**src/rtl/ahb_lite_master.sv**
```systemverilog
// Single-beat AHB-Lite initiator: valid/ready commands in, pipelined NONSEQ transfers out.
// Optional stall detector enabled by defining AHB_MST_TIMEOUT_EN.
module ahb_lite_master #(
    parameter int ADDR_WIDTH     = 32,
    parameter int DATA_WIDTH     = 32,
    parameter int TIMEOUT_CYCLES = 16
) (
    input  logic                  HCLK,
    input  logic                  HRESETn,
    input  logic                  cmd_valid,
    output logic                  cmd_ready,
    input  logic [ADDR_WIDTH-1:0] cmd_addr,
    input  logic                  cmd_write,
    input  logic [DATA_WIDTH-1:0] cmd_wdata,
    output logic                  rsp_valid,
    output logic [DATA_WIDTH-1:0] rsp_rdata,
    output logic                  rsp_err,
    output logic                  HSEL,
    output logic [ADDR_WIDTH-1:0] HADDR,
    output logic [1:0]            HTRANS,
    output logic                  HWRITE,
    output logic [2:0]            HSIZE,
    output logic [DATA_WIDTH-1:0] HWDATA,
    input  logic                  HREADY,
    input  logic [DATA_WIDTH-1:0] HRDATA,
    input  logic                  HRESP,
    output logic                  timeout
);

    logic                  a_valid;
    logic [ADDR_WIDTH-1:0] a_addr;
    logic                  a_write;
    logic [DATA_WIDTH-1:0] a_wdata;
    logic                  d_valid;
    logic                  d_write;
    logic [DATA_WIDTH-1:0] d_wdata;
    logic                  err_q;

    logic advance;
    logic take;
    logic done;

    always_comb begin
        HSEL      = a_valid && !err_q;
        HTRANS    = HSEL ? 2'b10 : 2'b00;
        HADDR     = a_addr;
        HWRITE    = a_write;
        HSIZE     = 3'b010;
        HWDATA    = d_wdata;
        cmd_ready = !err_q && (!a_valid || HREADY);
        advance   = HREADY && !err_q;
        take      = cmd_valid && cmd_ready;
        done      = HREADY && d_valid;
    end

    // An empty A slot may be filled even during a wait state.
    always_ff @(posedge HCLK or negedge HRESETn) begin
        if (!HRESETn) begin
            a_valid <= 1'b0;
            a_addr  <= '0;
            a_write <= 1'b0;
            a_wdata <= '0;
        end else if (take) begin
            a_valid <= 1'b1;
            a_addr  <= cmd_addr;
            a_write <= cmd_write;
            a_wdata <= cmd_wdata;
        end else if (advance) begin
            a_valid <= 1'b0;
        end
    end

    always_ff @(posedge HCLK or negedge HRESETn) begin
        if (!HRESETn) begin
            d_valid <= 1'b0;
            d_write <= 1'b0;
            d_wdata <= '0;
            err_q   <= 1'b0;
        end else if (err_q) begin
            if (HREADY) begin
                err_q   <= 1'b0;
                d_valid <= 1'b0;
            end
        end else if (advance) begin
            d_valid <= a_valid;
            d_write <= a_write;
            d_wdata <= a_wdata;
        end else if (d_valid && HRESP) begin
            err_q <= 1'b1;
        end
    end

    always_ff @(posedge HCLK or negedge HRESETn) begin
        if (!HRESETn) begin
            rsp_valid <= 1'b0;
            rsp_rdata <= '0;
            rsp_err   <= 1'b0;
        end else begin
            rsp_valid <= done;
            rsp_err   <= done && (err_q || HRESP);
            rsp_rdata <= (done && !d_write) ? HRDATA : '0;
        end
    end

`ifdef AHB_MST_TIMEOUT_EN
    localparam int CW = $clog2(TIMEOUT_CYCLES + 1);

    logic          stall;
    logic [CW-1:0] stall_cnt;

    assign stall = d_valid && !HREADY;

    // Saturating at the threshold keeps the pulse to once per stall.
    always_ff @(posedge HCLK or negedge HRESETn) begin
        if (!HRESETn) begin
            stall_cnt <= '0;
        end else if (!stall) begin
            stall_cnt <= '0;
        end else if (stall_cnt != CW'(TIMEOUT_CYCLES)) begin
            stall_cnt <= stall_cnt + CW'(1);
        end
    end

    assign timeout = stall && (stall_cnt == CW'(TIMEOUT_CYCLES - 1));
`else
    assign timeout = (TIMEOUT_CYCLES < 0);
`endif

endmodule

```
**config.mk**
```make
export PLATFORM = ihp-sg13g2
export DESIGN_NAME = ahb_lite_master
export DESIGN_NICKNAME = d
export VERILOG_FILES = /design/src/rtl/ahb_lite_master.sv
export SDC_FILE = /design/constraint.sdc
export NUM_CORES = 1
export LEC_CHECK = 0
export ABC_AREA = 0
export BUFFER_PORTS_ARGS = -buffer_cell sg13g2_buf_2
export CAP_MARGIN = 20
export CORE_ASPECT_RATIO = 1.4
export CORE_MARGIN = 30
export CORE_UTILIZATION = 54
export CTS_BUF_LIST = sg13g2_buf_4
export DETAILED_ROUTE_END_ITERATION = 7
export PLACE_DENSITY = 0.89
export SYNTH_ARGS = -nofsm -noshare
export SYNTH_HDL_FRONTEND = slang
export SYNTH_SLANG_ARGS = --single-unit
```
**constraint.sdc**
```tcl
create_clock -name HCLK -period 1.6 [get_ports HCLK]
set_clock_uncertainty 0.15 [all_clocks]
set_input_delay 0.08 -clock HCLK [delete_from_list [all_inputs] [get_ports HCLK]]
set_output_delay 0.08 -clock HCLK [all_outputs]
set_load 0.02 [all_outputs]
```
Word-level counts from Yosys, hierarchy flattened:

Index checks and enable logic that the tools add are counted.

* input bits: 102
* register bits after elaboration: 135
* word-level logic and storage cells: 41
* output and inout port bits: 107

* bitwise operators: 1
* reductions and logical operators: 17
* equal/unequal tests: 1
* multiplexer cells: 11

Operator list (number)
* $mux W32: 1
* $mux W1: 9
* $logic_and A1 B1 Y1: 8
* $reduce_and A2 Y1: 2
* $reduce_bool A2 Y1: 2
* $logic_not A1 Y1: 3
* $logic_or A1 B1 Y1: 2
* $mux W2: 1
* $ne A2 B2 Y1 const B: 1
* $not A1 Y1: 1

Longest topological paths before layout:

* depth in word-level cells: 5
* depth in mapped cells: 5
* depth with buffers taken out: 3

Worst setup path after synthesis:

Ideal clock, no wire load.

* path type: register -> register
* from: register err_q
* to: register d_wdata[10], in the netlist HWDATA[10]
* period minus slack after synthesis: 1013 ps
* slack: 587 ps
* stages on the path, launching flop included: 5
* path buffers: 2
* setup time: 122 ps
* arrival time: 741 ps
* required time: 1328 ps
* cell sequence: dfrbpq_1 nand2b_1 buf_2 buf_2 mux2_1

* cells in the longest elaborated chain, start to end: 3

Ends and longest elaborated chain
* from (decl): line 37 `logic err_q;`
* from (signal assigned): line 78 `err_q <= 1'b0;`
* from (signal assigned): line 81 `err_q <= 1'b0;`
* from (signal assigned): line 89 `err_q <= 1'b1;`
* $logic_not A1 Y1: line 51 `advance = HREADY && !err_q;`
* $logic_and A1 B1 Y1: line 51
* $reduce_and A2 Y1 (no source line) (*)
* to (signal assigned): line 87 `d_wdata <= a_wdata;`
* to (decl): line 36 `logic [DATA_WIDTH-1:0] d_wdata;`

Mark *: on every way between the ends. The rest lies on a longest branch, timed or not.
A chain may end at the register's enable or synchronous reset.

Worst setup path in the final report:

* from: register a_valid
* to: register a_wdata[22]

* cells in the longest elaborated chain, start to end: 4

Ends and longest elaborated chain
* from (decl): line 30 `logic a_valid;`
* from (signal assigned): line 59 `a_valid <= 1'b0;`
* from (signal assigned): line 64 `a_valid <= 1'b1;`
* from (signal assigned): line 69 `a_valid <= 1'b0;`
* $logic_not A1 Y1: line 50 `cmd_ready = !err_q && (!a_valid || HREADY);`
* $logic_or A1 B1 Y1: line 50
* $logic_and A1 B1 Y1: line 50
* $logic_and A1 B1 Y1: line 52 `take = cmd_valid && cmd_ready;`
* to (signal assigned): line 67 `a_wdata <= cmd_wdata;`
* to (decl): line 33 `logic [DATA_WIDTH-1:0] a_wdata;`

Every way passes these cells.

==> results.md <==
* Outcome: finished with violations
* Failing checks: max-fanout violations
* TritonRoute pass-1 iters at 4
* Die area at 36,300 um^2
* N_taps at 0
* Setup bufs post-CTS at 0
* Final setup violation count at 0
* Gr usage total at 9.88%
* Routed wl Metal4 at 892 um
* Footprint of the multi-input gates at 2200 um^2
* Critical Path Slowest Stage Cell: buf_1
* Die Ht at 214 um
* Setup TNS at 0 ns
* Clock Tree Root: buf_4
* Crit path kind: register to register
* CP Cell Sequence: nor2b_1, nor3_2, buf_1, buf_1, mux2_1
* Syn Area/Cell at 29.9 um^2
* Gr ovfl total at 0
* Worst EP required at 1.71 ns
* Post-DRT Antenna Nets at 0
* CTS tree: built
* Max_cap viols at 0
* Detailed Place HPWL at 17,900 um
* Gpl congestion at 0.599
* Nets at 797
* Violation count after the first detailed-routing iteration at 239
* Sequential area share after synthesis at 72.7%
* Crit path DAT at 1.44 ns
* Worst skew pair latency at 0.38 ns
* Wire length per cell at 38.4 um
* Worst min path class: input pin to register
* LEAKAGE at 337 nW
* Hold depth at 3
* Metal2 Routed Length at 15,100 um
* Vias per cell at 5.63
* Yosys warns at 1
* Largest stage delay, worst path at 0.25 ns
* CP endpoint kind: register
* Fin crit share at 82.7%
* CTS Buffer Depth at 3
* Distinct cells, synth at 17
* Crit path time final at 1.32 ns
* H-tree depth at 5
* Clk slew on worst S/H paths at 0.04 ns
* Cells after Synth at 304
* Routed via count at 3,944
* DP Area at 11,100 um^2
* Detailed Route WL at 26,900 um
* Area of the mapped netlist at 9100 um^2
* Final Max Tran Viols at 0
* Starting Density at 55.0%
* Initial antenna violation count at 0
* #FFs+latches synth at 135
* Max-slew headroom at 88.3%
* Ratio of cells with drive above 1 in the final layout at 36.7%
* Core ar. at 16,500 um^2
* Max Clk Rate at 756 MHz
* Largest net degree at the start of global routing at 17
* Diodes inserted at 0
* Post-cts sizing count at 0
* # DRC at 0
* Cells on worst reg2reg path at 5
* First-pass GRT wire length at 37,500 um
* Vias in the first global route at 4,230
* Die X at 170 um
* Port-buffer cells at 203
* Fillers at 496
* CTS Buf Count at 49
* Final number of hold-violating endpoints at 0
* Io pins at 209
* Metal3 wire length at 10,900 um
* Total clock sinks at 135
* CP startpoint kind: register
* Min Hold Slack at 0.0722 ns
* RSZ-0062 raised after global routing: no
* Cell mode on critical path: buf_1
* Least-Margin Pin Slew at 0.292 ns
* Power density over cell area at 723 nW/um^2
* Hold buffer count at cts at 103
* Top_reg_cell synth: dfrbpq_1
* Max-fanout violation count at 1
* Worst VDD drop at 0.0173 V
* CP max FO at 8
* Design area at 13,500 um^2
* Register area at 6610 um^2
* Core Rows at 40
* Area Growth Syn to Fin at 48.6%
[cell families after synthesis]
family | share of synthesized area (%)
AOI/OAI and AO/OA | 0.199
other | 0.159
muxes | 19.7
buffers and inverters | 3.01
and+or+nand+nor | 4.23
DFF | 72.7
[sequential cells by signal, indices dropped and copies added (netlist names)]
signal and flops:
HADDR 32, HWDATA 32, a_wdata 32, rsp_rdata 32, HWRITE 1, a_valid 1, d_valid 1, d_write 1
err_q 1, rsp_err 1, rsp_valid 1
[layout make-up]
class / instances / share of cell area (%)
repair buffers: 357 / 28.9
tie cells: 5 / 0.268
clock buffers: 49 / 5.26
flip-flops and latches: 135 / 48.9
inverters: 3 / 0.121
clock inverters: 7 / 0.282
multi-input cells: 144 / 16.3
[path summary, 6_finish.rpt]
path                              from  slack [ns]             to
min in group asynchronous      HRESETn        0.26      rsp_valid
setup reg to reg               a_valid        0.28    a_wdata[22]
hold / removal              HRDATA[27]        0.07  rsp_rdata[27]
hold reg to reg            a_wdata[31]        0.16     HWDATA[31]
max in group asynchronous      HRESETn        0.59       HADDR[1]
setup / recovery               a_valid        0.28    a_wdata[22]
[power by group]
group	switching, W	internal [W]	total, W
logic	0.000916	0.000954	0.00187
registers	0.000292	0.00557	0.00586
clock network	0.000913	0.00113	0.00204
total	0.00212	0.00765	0.00977
[worst max-delay path: cells and delay by family, from the launching register on]
kind                   cells  cell delay (ns)
DFF                        1             0.19
and+or+nand+nor            2             0.21
muxes                      1             0.22
buffers and inverters      2             0.43
[layout by cell type, fill, tap and decap left out, drive strengths merged]
cell type	Yosys	final
dfrbpq	135	135
inv	3	10
dlygate4sd3	0	103
nand2b	1	1
tielo	1	4
nor2	5	5
a21oi	1	1
buf	20	303
tiehi	1	1
mux2	99	99
nand2	2	2
and2	31	31
o21ai	1	1
nor3	2	2
nor2b	2	2
[synth_stat cells (2+ instances only)]
library cell,count,area [um^2]
and2_1,31,281
buf_2,8,72.6
nand2_1,2,14.5
buf_1,6,43.5
buf_8,6,142
mux2_1,99,1800
inv_1,3,16.3
nor2_1,5,36.3
dfrbpq_1,135,6610
nor2b_1,2,18.1
[stage by stage]
stage | std cells | power [W] | setup WS (ns) | util [%]
final | 700 | 0.00977 | 0.277 | 81.7
after global routing | 700 | 0.0101 | 0.218 | 81.7
after CTS | 700 | 0.00968 | 0.295 | 81.7
after detailed placement | 541 | 0.00756 | 0.309 | 67.0
after global placement | 541 | 0.00749 | 0.357 | 67.0
after floorplan | 307 | 0.00674 | 0.587 | -
[metal layers]
metal / vias up / GRT usage, % / share of wire [%]
Metal5: - / 0 / 0
Metal4: 0 / 0.520 / 3.3
Metal3: 108 / 13.8 / 40
Metal2: 1906 / 26.7 / 56
Metal1: 1930 / - / -
Note: power is estimated with default switching activity, not from simulation.
